[config.mk]
export PLATFORM = ihp-sg13g2
export DESIGN_NAME = dice_game_ctrl
export DESIGN_NICKNAME = d
export VERILOG_FILES = /design/src/rtl/dice_pkg.sv /design/src/rtl/edge_rise.sv /design/src/rtl/dice_game_ctrl.sv
export SDC_FILE = /design/constraint.sdc
export NUM_CORES = 1
export LEC_CHECK = 0
export BUFFER_PORTS_ARGS = -buffer_cell sg13g2_buf_2
export CAP_MARGIN = 20
export CORE_MARGIN = 20
export CORE_UTILIZATION = 50
export DETAILED_ROUTE_END_ITERATION = 10
export PLACE_DENSITY = 0.72
export SLEW_MARGIN = 20
export SYNTH_ARGS = -nofsm -noshare
export SYNTH_HDL_FRONTEND = slang
export SYNTH_SLANG_ARGS = --single-unit
[constraint.sdc]
create_clock -name clk -period 1.4 [get_ports clk]
set_input_delay 0.07 -clock clk [delete_from_list [all_inputs] [get_ports clk]]
set_output_delay 0.07 -clock clk [all_outputs]
set_load 0.05 [all_outputs]
[src/rtl/dice_pkg.sv]
// Shared encodings for the two-player dice game controller: FSM states,
// throw/winner result codes and the fixed settle time.
package dice_pkg;

  typedef enum logic [2:0] {
    ST_IDLE   = 3'd0,
    ST_ROLL   = 3'd1,
    ST_SETTLE = 3'd2,
    ST_JUDGE  = 3'd3,
    ST_DONE   = 3'd4
  } state_e;

  // winner uses the same codes; RES_TIE never appears there
  typedef enum logic [1:0] {
    RES_NONE = 2'b00,
    RES_A    = 2'b01,
    RES_B    = 2'b10,
    RES_TIE  = 2'b11
  } result_e;

  localparam int unsigned SETTLE_CYC = 2;

endpackage

[src/rtl/edge_rise.sv]
// Registered rising-edge detector. RESET_VAL=1 treats a level already high
// at reset release as old, so a held button does not fire.
module edge_rise #(
  parameter logic RESET_VAL = 1'b0
) (
  input  logic clk,
  input  logic rst_n,
  input  logic sig_i,
  output logic rise_o
);

  logic sig_q;

  // NOTE: sequential state uses non-blocking (<=) so every flop samples the
  // pre-edge value of its inputs regardless of process ordering.
  always_ff @(posedge clk or negedge rst_n) begin
    if (!rst_n) sig_q <= RESET_VAL;
    else        sig_q <= sig_i;
  end

  assign rise_o = sig_i & ~sig_q;

endmodule

[src/rtl/dice_game_ctrl.sv]
// Throw sequencer for two dice generators: strobed roll burst, settle,
// compare, score keeping to WIN_SCORE and a one-cycle finish strobe.
module dice_game_ctrl
  import dice_pkg::*;
#(
  parameter int unsigned ROLL_TICKS = 8,
  parameter int unsigned TICK_DIV   = 4,
  parameter int unsigned WIN_SCORE  = 3
) (
  input  logic       clk,
  input  logic       rst,
  input  logic       start,
  input  logic [3:0] dice_a,
  input  logic [3:0] dice_b,
  output logic       roll_a,
  output logic       roll_b,
  output logic       finish,
  output logic [3:0] score_a,
  output logic [3:0] score_b,
  output logic [1:0] last_result,
  output logic [1:0] winner,
  output logic       busy
);

  localparam logic [3:0] ROLL_LAST   = 4'(ROLL_TICKS);
  localparam logic [7:0] DIV_LAST    = 8'(TICK_DIV - 1);
  localparam logic [3:0] WIN_C       = 4'(WIN_SCORE);
  localparam logic [1:0] SETTLE_LAST = 2'(SETTLE_CYC - 1);

  state_e      state_q, state_d;
  logic [7:0]  div_q, div_d;
  logic [3:0]  cnt_q, cnt_d;
  logic [1:0]  settle_q, settle_d;
  logic        roll_q, roll_d;
  logic        finish_q, finish_d;
  logic        busy_q, busy_d;
  logic [3:0]  score_a_q, score_a_d;
  logic [3:0]  score_b_q, score_b_d;
  result_e     result_q, result_d;
  result_e     winner_q, winner_d;
  logic        start_rise;

  edge_rise #(.RESET_VAL(1'b1)) u_start_rise (
    .clk    (clk),
    .rst_n  (rst),
    .sig_i  (start),
    .rise_o (start_rise)
  );

  // NOTE: every variable gets its hold/idle value before the case so no
  // path through the block leaves one unassigned and infers a latch.
  always_comb begin
    state_d   = state_q;
    div_d     = div_q;
    cnt_d     = cnt_q;
    settle_d  = settle_q;
    roll_d    = 1'b0;
    finish_d  = 1'b0;
    score_a_d = score_a_q;
    score_b_d = score_b_q;
    result_d  = result_q;
    winner_d  = winner_q;

    case (state_q)
      ST_IDLE: begin
        if (start_rise) begin
          state_d = ST_ROLL;
          div_d   = '0;
          cnt_d   = '0;
        end
      end
      ST_ROLL: begin
        // cnt reaches ROLL_LAST while the last strobe is still high
        if (cnt_q == ROLL_LAST) begin
          state_d  = ST_SETTLE;
          settle_d = '0;
        end else if (div_q == DIV_LAST) begin
          div_d  = '0;
          roll_d = 1'b1;
          cnt_d  = cnt_q + 4'd1;
        end else begin
          div_d = div_q + 8'd1;
        end
      end
      ST_SETTLE: begin
        if (settle_q == SETTLE_LAST) state_d = ST_JUDGE;
        else                         settle_d = settle_q + 2'd1;
      end
      ST_JUDGE: begin
        state_d = ST_IDLE;
        if (dice_a > dice_b) begin
          score_a_d = score_a_q + 4'd1;
          result_d  = RES_A;
          if (score_a_d == WIN_C) winner_d = RES_A;
        end else if (dice_b > dice_a) begin
          score_b_d = score_b_q + 4'd1;
          result_d  = RES_B;
          if (score_b_d == WIN_C) winner_d = RES_B;
        end else begin
          result_d = RES_TIE;
        end
        if (winner_d != RES_NONE) begin
          state_d  = ST_DONE;
          finish_d = 1'b1;
        end
      end
      ST_DONE: begin
        if (start_rise) begin
          state_d   = ST_IDLE;
          score_a_d = '0;
          score_b_d = '0;
          result_d  = RES_NONE;
          winner_d  = RES_NONE;
        end
      end
      default: state_d = ST_IDLE;
    endcase

    busy_d = (state_d == ST_ROLL) || (state_d == ST_SETTLE) || (state_d == ST_JUDGE);
  end

  always_ff @(posedge clk or negedge rst) begin
    if (!rst) begin
      state_q   <= ST_IDLE;
      div_q     <= '0;
      cnt_q     <= '0;
      settle_q  <= '0;
      roll_q    <= 1'b0;
      finish_q  <= 1'b0;
      busy_q    <= 1'b0;
      score_a_q <= '0;
      score_b_q <= '0;
      result_q  <= RES_NONE;
      winner_q  <= RES_NONE;
    end else begin
      state_q   <= state_d;
      div_q     <= div_d;
      cnt_q     <= cnt_d;
      settle_q  <= settle_d;
      roll_q    <= roll_d;
      finish_q  <= finish_d;
      busy_q    <= busy_d;
      score_a_q <= score_a_d;
      score_b_q <= score_b_d;
      result_q  <= result_d;
      winner_q  <= winner_d;
    end
  end

  assign roll_a      = roll_q;
  assign roll_b      = roll_q;
  assign finish      = finish_q;
  assign busy        = busy_q;
  assign score_a     = score_a_q;
  assign score_b     = score_b_q;
  assign last_result = result_q;
  assign winner      = winner_q;

endmodule

==> After elaboration in Yosys (flattened, before gate mapping) <==
Cells that the tools add are included.
{ "op_classes": {"mux": 37, "order_cmp": 2, "n_bitwise": 2, "reduce_logical": 13, "add_sub_neg": 5, "eq_ne": 21} }
{ "ops": {"columns": ["cell", "n"], "rows": [
  ["two-way mux 4 bit", 6],
  ["two-way mux 8 bit", 3],
  ["case mux 4 bit (2 select lines)", 3],
  ["two-way mux 2 bit", 9],
  ["!= test 2 bit (second input constant)", 9],
  ["case mux 8 bit (2 select lines)", 1],
  ["two-way mux 3 bit", 5],
  ["case mux 3 bit (5 select lines)", 1],
  ["adder 4 x 1 -> 4 bit (second input constant)", 3],
  ["== test 3 x 2 -> 1 bit (second input constant)", 4],
  ["case mux 2 bit (2 select lines)", 3],
  ["AND reduction 3 bit", 3],
  ["adder 8 x 1 -> 8 bit (second input constant)", 1],
  ["== test 4 x 2 -> 1 bit (second input constant)", 2],
  ["== test 8 x 2 -> 1 bit (second input constant)", 1],
  ["> comparator 4 bit", 2],
  ["AND reduction 4 bit", 2],
  ["nonzero test 2 bit", 4],
  ["== test 3 x 1 -> 1 bit (second input constant)", 2],
  ["two-way mux 1 bit", 6],
  ["== test 4 bit (second input constant)", 1],
  ["== test 3 bit (second input constant)", 1],
  ["zero test 3 bit", 1],
  ["adder 2 x 1 -> 2 bit (second input constant)", 1],
  ["other kinds (5)", 6]
]} }
{ "word_totals": {"input_bits": 11, "regBits": 33, "output_inout_bits": 16} }

==> Depth between registers and ports, before layout <==
Gate-level depths: netlist (run 1).
{ "logic_depth": {"ltp_word": 12, "mapped_depth": 7, "depth_no_buf": 6} }

==> Hierarchy <==
A second synthesis (run 1) with hierarchy kept.
{ "unflattened": {"cells_unflattened": 201, "area_unflattened_um2": 3229.6} }
{ "modules_own_cells": {"columns": ["mod", "area_each_um2", "n_inst", "cells_per_inst"], "rows": [
  ["dice_game_ctrl", 3166.1, 1, 198],
  ["edge_rise", 63.5, 1, 3]
]} }

==> Worst setup path after synthesis (run 1) <==
No wires, ideal clock.
{ "synth_timing": {"path_kind": "reg2reg", "start": "register state_q[1]", "end": "register score_a_q[3] (netlist: score_a[3])", "setup_ns": 0.119, "required_ns": 1.281, "slack_ns": 0.261, "t_arrival_ns": 1.020, "stages_incl_launch_ff": 8, "synth_period_minus_slack_ns": 1.139, "cell_sequence": "dfrbpq_1 buf_8 nor2_2 nand4_1 nand2_2 nand3b_1 o21ai_1 a21o_1"} }
{ "synth_via": {"elab_chain_len": 3} }
{ "synth_rtl": {"columns": ["item", "line_no", "text"], "rows": [
  ["from (decl)", "dice_game_ctrl.sv:30", "state_e state_q, state_d;"],
  ["from (signal assigned)", "dice_game_ctrl.sv:136", "state_q <= state_d;"],
  ["== test 3 x 2 -> 1 bit or == test 3 bit (tied branches)", "dice_game_ctrl.sv:64", "case (state_q)"],
  ["!= test 2 bit (no line) or nonzero test 2 bit (tied branches)", null, null],
  ["AND reduction 3 bit (no line)", null, null],
  ["to (signal assigned)", "dice_game_ctrl.sv:143", "score_a_q <= score_a_d;"],
  ["to (decl)", "dice_game_ctrl.sv:37", "logic [3:0] score_a_q, score_a_d;"]
]} }
Parallel ways exist; a longest one is shown, timed or not.
A chain may end at the register's enable or synchronous reset.

==> Worst setup path after layout (run 1) <==
{ "layout_timing": {"start": "register state_q[0]", "end": "register cnt_q[2]"} }
{ "layout_via": {"elab_chain_len": 3} }
{ "layout_rtl": {"columns": ["item", "line_no", "text"], "rows": [
  ["== test 3 x 1 -> 1 bit or zero test 3 bit (tied branches)", "dice_game_ctrl.sv:64", null],
  ["!= test 2 bit (no line) or nonzero test 2 bit (tied branches)", null, null],
  ["AND reduction 4 bit (no line)", null, null],
  ["to (signal assigned)", "dice_game_ctrl.sv:138", "cnt_q <= cnt_d;"],
  ["to (decl)", "dice_game_ctrl.sv:32", "logic [3:0] cnt_q, cnt_d;"]
]} }
Parallel ways exist; a longest one is shown, timed or not.

==> flow_metrics.py, run 1 <==
metrics = {
    "run_status": {
        "status": "finished, final reports clean",
    },
    "cts": {
        "cts_root_buf": "buf_4",
        "cts_tree": "built",
        "cts_buffers": 9,
        "ctsLongestPathBuffers": 2,
        "clk_latency_ns": 0.22,
        "cts_resized": 0,
        "clock_sinks": 33,
        "h-tree-depth": 3,
        "clkTransAtPathRegs_ns": 0.04,
    },
    "die": {
        "core_mm2": 0.00602,
        "die_w_um": 120,
        "taps": 0,
        "floorplan.initialDensity_pct": 53.2,
        "rows": 20,
        "pin_count": 27,
        "die_area_mm2": 0.0144,
        "die_y_um": 120,
    },
    "drt": {
        "first_iter_violations": 69,
        "avgRoutedWirePerCell_um": 23.2,
        "drt_pre_antenna_iters": 4,
        "antenna_left": 0,
        "viasPerCell": 6.30,
        "drt-total-wl_mm": 5.93,
        "routed-via-count": 1606,
        "drc": 0,
    },
    "synthesis": {
        "synth_area_leaders": "dfrbpq_1 (50%), o21ai_1 (10%), nand2_1 (5.0%), nand3_1 (3.7%), nor2_1 (3.4%)",
        "yosysSeqAreaShare_pct": 50.5,
        "synth_cell_type_count": 30,
        "synth_comb_area_leader": "simple AND/OR/NAND/NOR gates",
        "synth_compound_area_share_pct": 17.8,
        "synth_area_mm2": 0.00320,
        "synth_seq_cells": 33,
        "synth_area_leader_cell": "dfrbpq_1",
        "synth_mux_area_share_pct": 2.27,
        "synth_xor_area_share_pct": 0.453,
        "synth_top_cell_area_share_pct": 50.5,
        "synthCells": 202,
        "ys_warn_count": 1,
        "avgSynthCellArea_um2": 15.9,
        "syn-num-nets": 213,
        "synthFlopType": "dfrbpq_1",
        "synth_simple_gate_area_share_pct": 25.1,
    },
    "timing": {
        "fanout_violations": 0,
        "hold_viol_final": 0,
        "final-setup-viol-count": 0,
        "fin_tns_setup_ns": 0,
        "finalCritPeriodShare_pct": 92.3,
        "fmax_mhz": 774,
        "rsz0062_at_grt": "false",
        "finalCriticalPeriod_ns": 1.29,
        "slew_headroom_pct": 88.8,
        "finClkSkew_ns": 0.00510,
        "drv_slew": 0,
        "tightest_slew_ns": 0.281,
    },
    "global_routing": {
        "use_metal3_pct": 9.05,
        "use_metal4_pct": 0.134,
        "antenna_found_initial": 0,
        "grt_max_degree": 9,
        "overflow": 0,
        "grt_use_metal2_pct": 16.9,
        "grt_pass1_vias": 1575,
        "grt_use_total_pct": 6.26,
        "grt_pass1_wl_mm": 9.78,
        "grt.busiest_layer": "Metal2",
    },
    "critical_path": {
        "start_kind": "flop",
        "worstReg2RegStart": "state_q[0]",
        "crit_fanout": 7,
        "cp-startpoint": "state_q[0]",
        "path_class": "flop to flop",
        "cp-end-kind": "flop",
        "critical_path_arrival_ns": 1.39,
        "cp.required_ns": 1.50,
        "ff2ff_setup_slack_ns": 0.11,
    },
    "run": {
        "maxCapViolCount": 0,
    },
    "layout": {
        "syn_to_final_growth_pct": 14.6,
        "fin_nets": 261,
        "antenna_cells": 0,
        "drive_gt1_share_pct": 16.1,
    },
    "placement": {
        "place_congestion": 0.531,
        "dpl.hpwl_mm": 4.61,
        "io_buffers": 26,
    },
    "hold_path": {
        "hold_path_class": "input port to async pin",
    },
    "pwr": {
        "worst_ir_drop_vdd_uv": 9570,
        "report.power.total_mw": 3.52,
        "powerDensity_mw_per_mm2": 959,
        "p_leak_nw": 165,
    },
}
placed cells by master, fill, tap and decap left out:
master / n
nand3_1: 13
nor2_1: 15
or3_2: 1
nand2_1: 22
o21ai_1: 36
a22oi_1: 3
inv_1: 19
nor4_2: 1
mux2_1: 4
and4_1: 1
dlygate4sd3_1: 1
or4_1: 1
nand2_2: 2
nor2b_1: 5
a21o_1: 6
nand4_1: 3
a21oi_2: 1
nor2_2: 1
nor4_1: 5
nand3b_1: 4
buf_1: 15
a221oi_1: 2
and2_1: 5
a21oi_1: 10
dfrbpq_1: 33
buf_4: 9
or2_1: 3
nand2b_1: 7
xor2_1: 1
buf_2: 26
flip-flops by register name, summed over array words and instances (netlist names):
name,count
last_result,2
roll_a,1
score_b,4
winner,2
state_q,3
settle_q,2
cnt_q,4
busy,1
div_q,8
u_start_rise.sig_q,1
finish,1
score_a,4
final cells by class:
cell class | instances | area [um2]
Fill cell | 327 | 2350
Sequential cell | 33 | 1620
Timing Repair Buffer | 42 | 361
Clock buffer | 9 | 131
Clock inverter | 7 | 38.1
Multi-Input combinational cell | 152 | 1460
Inverter | 12 | 65.3
worst max-delay path, cell delays in order, from the launching register on:
cell and delay (ns):
dfrbpq_1 0.26, nor2b_1 0.16, nand2b_1 0.16, nor4_2 0.29, a21oi_2 0.11, o21ai_1 0.14, o21ai_1 0.07
path summary, 6_finish.rpt:
| kind | endpoint | cells after the start |
|---|---|---|
| min in group clk | score_a[0] | 5 |
| worst max register to register | cnt_q[2] | 6 |
| max in group asynchronous | div_q[7] | 2 |
| worst min register to register | div_q[7] | 1 |
| worst min-delay path | state_q[1] | 1 |
| worst max-delay path | cnt_q[2] | 6 |
metal layers:
| layer | part of all wire, % | vias up | wire length, um |
|---|---|---|---|
| Metal1 | - | 843 | - |
| Metal2 | 54 | 714 | 3200 |
| Metal3 | 41 | 49 | 2430 |
| Metal4 | 5.0 | 0 | 299 |
| Metal5 | 0 | - | 0 |
cells in the mapped netlist, types with 2 or more instances:
cell type and number:
nand2_1 22, nand2_2 2, nand3_1 13, nor2_1 15
nand4_1 3, nor2b_1 5, a21o_1 6, buf_1 2
mux2_1 4, and2_1 5, nand2b_1 7, a22oi_1 3
a21oi_1 10, nand3b_1 4, inv_1 12, nor4_1 5
or2_1 3, o21ai_1 36, dfrbpq_1 33, a221oi_1 2
power breakdown:
part | total (mW) | internal (mW) | switching, mW
clock network | 0.473 | 0.250 | 0.223
registers | 1.84 | 1.67 | 0.173
logic | 1.20 | 0.396 | 0.808
what timing repair did:
item                                   4_1_cts  5_1_grt
endpoints found under the hold margin        1        0
hold buffers                                 1        0
setup buffers                                0        0
setup endpoints to repair                    0        0
cells by family after synthesis:
family,after synthesis
AOI/OAI and AO/OA,58
muxes,4
and+or+nand+nor,89
DFF,33
buffers and inverters,17
xor gates and xnor gates,1
stage by stage:
stage | util [%] | cells | hold WS (ns) | setup WS [ns] | instance area, um2
3_3_place_gp | 57.9 | 238 | 0.199 | 0.228 | 3490
2_1_floorplan | - | 202 | 0.121 | 0.261 | 3200
5_1_grt | 61.0 | 255 | 0.0626 | 0.0223 | 3670
3_5_place_dp | 57.9 | 238 | 0.204 | 0.143 | 3490
4_1_cts | 61.0 | 255 | 0.0699 | 0.125 | 3670
6_report | 61.0 | 255 | 0.0727 | 0.108 | 3670
Note: power is estimated with default switching activity, not from simulation.
==> run 2, diff against run 1 <==
--- a/config.mk
+++ b/config.mk
@@ -5,13 +5,15 @@
 export SDC_FILE = /design/constraint.sdc
 export NUM_CORES = 1
 export LEC_CHECK = 0
+export ABC_AREA = 1
 export BUFFER_PORTS_ARGS = -buffer_cell sg13g2_buf_2
 export CAP_MARGIN = 20
 export CORE_MARGIN = 20
 export CORE_UTILIZATION = 50
 export DETAILED_ROUTE_END_ITERATION = 10
-export PLACE_DENSITY = 0.72
+export PLACE_DENSITY = 0.73
 export SLEW_MARGIN = 20
 export SYNTH_ARGS = -nofsm -noshare
 export SYNTH_HDL_FRONTEND = slang
+export SYNTH_HIERARCHICAL = 1
 export SYNTH_SLANG_ARGS = --single-unit
==> flow_metrics.py, run 2 <==
metrics = {
    "global_routing": {
        "grt_use_total_pct": 4.93,
        "grt_max_degree": 9,
        "antenna_found_initial": 0,
        "grt_pass1_wl_mm": 7.78,
        "overflow": 0,
        "grt_pass1_vias": 1459,
    },
    "timing": {
        "setup_slack_ns": 0.218,
        "final-setup-viol-count": 0,
        "rsz0062_at_grt": "false",
        "fin_tns_setup_ns": 0,
        "tightest_slew_ns": 0.231,
        "fanout_violations": 0,
        "drv_slew": 0,
        "hold_ws_ns": 0.0638,
        "slew_headroom_pct": 90.8,
        "finalCriticalPeriod_ns": 1.18,
        "hold_viol_final": 0,
        "fmax_mhz": 846,
        "finClkSkew_ns": 0.00359,
        "finalCritPeriodShare_pct": 84.4,
    },
    "layout": {
        "largest_reg_flops": 8,
        "antenna_cells": 0,
        "layout_commonest_cell": "inv_1",
        "fin_nets": 264,
        "finalInstanceArea_mm2": 0.00352,
        "stdcell_count": 258,
        "syn_to_final_growth_pct": 14.9,
        "final_core_util_pct": 63.0,
        "top_register": "div_q",
        "n_fill_cell": 308,
        "final_cell_mix": "inv_1 (45), nand2_1 (36), dfrbpq_1 (33)",
        "drive_gt1_share_pct": 19.0,
    },
    "critical_path": {
        "cp.required_ns": 1.50,
        "cp-end-kind": "flop",
        "path_class": "input port to flop",
        "crit_fanout": 8,
        "ff2ff_setup_slack_ns": 0.28,
        "critical_path_arrival_ns": 1.29,
        "cp-startpoint": "start",
        "worstReg2RegStart": "state_q[0]",
        "start_kind": "input port",
    },
    "synthesis": {
        "synth_top_cell_area_share_pct": 52.8,
        "synth_area_leader_cell": "dfrbpq_1",
        "synth_cell_type_count": 20,
        "syn-num-nets": 221,
        "avgSynthCellArea_um2": 14.6,
        "yosysSeqAreaShare_pct": 52.8,
        "yosys-top-cells-count": "inv_1 (38), nand2_1 (36), dfrbpq_1 (33)",
        "ys_warn_count": 4,
        "synthCells": 210,
        "yosysMostFrequentCell": "inv_1",
        "synth_area_leaders": "dfrbpq_1 (53%), nand2_1 (8.5%), inv_1 (6.8%), o21ai_1 (6.2%), a21oi_1 (4.1%)",
        "synthFlopType": "dfrbpq_1",
        "synth_area_mm2": 0.00306,
        "synth_seq_cells": 33,
    },
    "placement": {
        "place_congestion": 0.497,
        "dpl.hpwl_mm": 3.67,
        "place_area_mm2": 0.00333,
        "place_ws_ns": 0.283,
        "io_buffers": 26,
        "dp.cells": 241,
    },
    "drt": {
        "wl_metal2_mm": 2.29,
        "first_iter_violations": 45,
        "viasPerCell": 5.48,
        "routed-via-count": 1415,
        "drt-total-wl_mm": 4.67,
        "route.metal4.wl_um": 34,
        "avgRoutedWirePerCell_um": 18.1,
        "wl_metal3_mm": 2.35,
        "drt_pre_antenna_iters": 4,
        "antenna_left": 0,
        "drc": 0,
    },
    "cts": {
        "cts_root_buf": "buf_4",
        "clk_latency_ns": 0.22,
        "ctsLongestPathBuffers": 2,
        "cts_buffers": 9,
        "cts_tree": "built",
        "clock_sinks": 33,
        "cts_resized": 0,
        "h-tree-depth": 3,
        "clkTransAtPathRegs_ns": 0.04,
    },
    "die": {
        "die_w_um": 118,
        "die_y_um": 118,
        "rows": 19,
        "die_area_mm2": 0.0140,
        "pin_count": 27,
        "floorplan.initialDensity_pct": 54.8,
        "taps": 0,
        "core_mm2": 0.00558,
    },
    "run_status": {
        "status": "finished, final reports clean",
    },
    "pwr": {
        "powerDensity_mw_per_mm2": 490,
        "worst_ir_drop_vdd_uv": 5700,
        "report.power.total_mw": 1.72,
        "p_leak_nw": 144,
    },
    "hold_path": {
        "hold_path_class": "input port to async pin",
    },
    "run": {
        "maxCapViolCount": 0,
    },
}
[run 2: changes by cell type after synthesis, moves of 4 or more]
| cell | change |
|---|---|
| a21o_1 | -6 |
| and2_1 | -5 |
| a21oi_1 | +4 |
| inv_1 | +26 |
| nor2_1 | -5 |
| mux2_1 | -4 |
| nand3b_1 | -4 |
| nor3_1 | +5 |
| inv_2 | +4 |
| nand2_1 | +14 |
| o21ai_1 | -15 |
[run 2: timing repair]
item / 4_1_cts / 5_1_grt
hold endpoints to repair: 1 / 0
hold buffers: 1 / 0
setup buffers: 0 / 0
[run 2: worst paths after layout]
check,depth (start not counted),end
hold reg to reg,2,settle_q[1]
max in group asynchronous,3,winner[0]
setup reg to reg,7,div_q[2]
setup / recovery,9,div_q[2]
min in group clk,6,winner[0]
hold / removal,1,div_q[7]
[run 2: worst max-delay path: stages]
cell,delay [ns]
dlygate4sd3_1,0.35
buf_2,0.08
nand2_2,0.04
inv_2,0.04
nand4_1,0.22
nand2_2,0.15
inv_1,0.10
o21ai_1,0.11
and3_1,0.12
[run 2: power breakdown]
part / switching [mW] / internal [mW] / total (mW)
logic: 0.0267 / 0.0197 / 0.0464
registers: 0.000321 / 1.19 / 1.19
clock network: 0.236 / 0.250 / 0.486
total: 0.263 / 1.46 / 1.72
[run 2: cells by family after synthesis]
| group | count (synthesis) | synth area share (%) |
|---|---|---|
| xor+xnor | 3 | 1.42 |
| flops | 33 | 52.8 |
| buf+inv | 45 | 8.65 |
| simple gates | 93 | 26.4 |
| compound gates | 36 | 10.7 |
[run 2: layout make-up]
cell class / count / area (um2) / share of cell area (%)
Inverter: 44 / 258 / 7.32
Clock buffer: 9 / 131 / 3.71
Timing Repair Buffer: 33 / 296 / 8.41
Sequential cell: 33 / 1620 / 46.0
Clock inverter: 7 / 38.1 / 1.08
Multi-Input combinational cell: 132 / 1180 / 33.5
[run 2: per-layer routing]
layer	track usage, %	part of all wire (%)
Metal3	9.05	50
Metal2	10.9	49
Metal4	0	0.73
Metal5	0	0
==> run 3, diff against run 2 <==
==> constraint.sdc (replaced) <==
create_clock -name clk -period 1.2 [get_ports clk]
set_input_delay 0.06 -clock clk [delete_from_list [all_inputs] [get_ports clk]]
set_output_delay 0.06 -clock clk [all_outputs]
set_load 0.05 [all_outputs]
==> flow_metrics.py, run 3 (synthesized netlist as in run 2, its figures left out) <==
metrics = {
    "drt": {
        "drt-total-wl_mm": 4.82,
        "drc": 0,
        "first_iter_violations": 49,
        "viasPerCell": 5.55,
        "avgRoutedWirePerCell_um": 18.5,
        "antenna_left": 0,
        "drt_pre_antenna_iters": 4,
        "routed-via-count": 1448,
    },
    "critical_path": {
        "cp-end-kind": "flop",
        "start_kind": "input port",
        "crit_fanout": 8,
        "path_class": "input port to flop",
        "cp.required_ns": 1.31,
        "critical_path_arrival_ns": 1.19,
    },
    "layout": {
        "top_register": "div_q",
        "antenna_cells": 0,
        "fin_nets": 267,
        "finalInstanceArea_mm2": 0.00354,
        "syn_to_final_growth_pct": 15.6,
        "largest_reg_flops": 8,
        "layout_commonest_cell": "inv_1",
        "final_cell_mix": "inv_1 (45), nand2_1 (36), dfrbpq_1 (33)",
        "drive_gt1_share_pct": 18.8,
    },
    "die": {
        "rows": 19,
        "taps": 0,
        "floorplan.initialDensity_pct": 54.8,
        "pin_count": 27,
        "core_mm2": 0.00558,
        "die_w_um": 118,
        "die_area_mm2": 0.0140,
        "die_y_um": 118,
    },
    "global_routing": {
        "grt_max_degree": 9,
        "antenna_found_initial": 0,
        "overflow": 0,
        "grt_use_total_pct": 5.19,
        "grt_pass1_wl_mm": 7.92,
        "grt_pass1_vias": 1442,
    },
    "timing": {
        "fmax_mhz": 922,
        "slew_headroom_pct": 90.6,
        "fanout_violations": 0,
        "drv_slew": 0,
        "rsz0062_at_grt": "false",
        "finClkSkew_ns": 0.00548,
        "hold_viol_final": 0,
        "tightest_slew_ns": 0.236,
        "fin_tns_setup_ns": 0,
        "final-setup-viol-count": 0,
        "finalCriticalPeriod_ns": 1.08,
        "finalCritPeriodShare_pct": 90.4,
    },
    "pwr": {
        "p_leak_nw": 144,
        "internal_power_mw": 1.70,
        "powerDensity_mw_per_mm2": 566,
        "pwr-share-comb_pct": 2.7,
        "p_clk_share_pct": 28.0,
        "worst_ir_drop_vdd_uv": 9160,
        "p_sw_mw": 0.300,
        "switching_share_pct": 15.0,
        "pwr-share-seq_pct": 69.3,
    },
    "run": {
        "maxCapViolCount": 0,
    },
    "placement": {
        "place_congestion": 0.505,
        "io_buffers": 26,
        "dpl.hpwl_mm": 3.76,
        "place_area_mm2": 0.00335,
    },
    "cts": {
        "clkTransAtPathRegs_ns": 0.04,
        "h-tree-depth": 3,
        "clk_latency_ns": 0.23,
        "cts_tree": "built",
        "clock_sinks": 33,
        "cts_root_buf": "buf_4",
        "cts_buffers": 9,
        "ctsLongestPathBuffers": 2,
    },
    "run_status": {
        "status": "finished, final reports clean",
    },
    "hold_path": {
        "hold_path_class": "input port to async pin",
    },
}
run 3: changes by cell type in the layout (fill, tap and decap cells not counted):
cell,delta
buf_1,+3
run 3: stage by stage:
stage	instances	total power [mW]	setup WS (ns)	hold slack [ns]	utilization, %
after floorplan	210	1.42	0.227	0.111	-
after global placement	243	1.46	0.139	0.187	59.9
after detailed placement	243	1.46	0.123	0.192	59.9
after CTS	260	2.02	0.0410	0.0754	63.3
after global routing	261	2.07	0.0231	0.0680	63.4
final	261	2.00	0.115	0.0707	63.4
run 3: cell type report:
class | count | area, um2
clock buffer | 9 | 131
clock inverter | 7 | 38.1
fill | 292 | 2040
sequential | 33 | 1620
timing repair buffer | 36 | 318
inverter | 44 | 258
multi-input combinational | 132 | 1180
run 3: worst max-delay path, stage by stage:
cell and delay [ns]:
dlygate4sd3_1 0.35, buf_2 0.08, nand2_2 0.04, inv_2 0.04, nand4_1 0.16, nand2_2 0.14
o21ai_1 0.12, a21oi_1 0.13, o21ai_1 0.07
run 3: power by group through the flow:
stage,Clock (mW),Combinational (mW),Sequential (mW)
2_1_floorplan,0,0.0196,1.40
3_3_place_gp,0,0.0517,1.40
3_5_place_dp,0,0.0524,1.40
4_1_cts,0.574,0.0548,1.39
5_1_grt,0.617,0.0602,1.39
6_report,0.560,0.0538,1.39
run 3: final timing paths:
check | start | endpoint | slack (ns) | depth (start not counted)
worst min-delay path | rst | div_q[4] | 0.07 | 1
min in group clk | dice_b[0] | winner[0] | 0.25 | 6
worst max register to register | div_q[0] | cnt_q[3] | 0.12 | 6
max in group asynchronous | rst | state_q[0] | 0.83 | 2
worst max-delay path | start | cnt_q[3] | 0.12 | 9
worst min register to register | settle_q[1] | settle_q[1] | 0.28 | 2
run 3: what timing repair did:
| item | in CTS | in global routing |
|---|---|---|
| setup buffers | 0 | 1 |
| endpoints found under the hold margin | 1 | 0 |
| gates resized for setup | 0 | 0 |
| hold buffers | 1 | 0 |
| endpoints found under the setup margin | 0 | 5 |
run 3: layer usage:
| metal | wire (um) | global-route usage (%) | vias to the layer above |
|---|---|---|---|
| Metal1 | - | - | 796 |
| Metal2 | 2380 | 12.5 | 634 |
| Metal3 | 2320 | 8.72 | 18 |
| Metal4 | 113 | 0 | 0 |
| Metal5 | 0 | 0 | - |
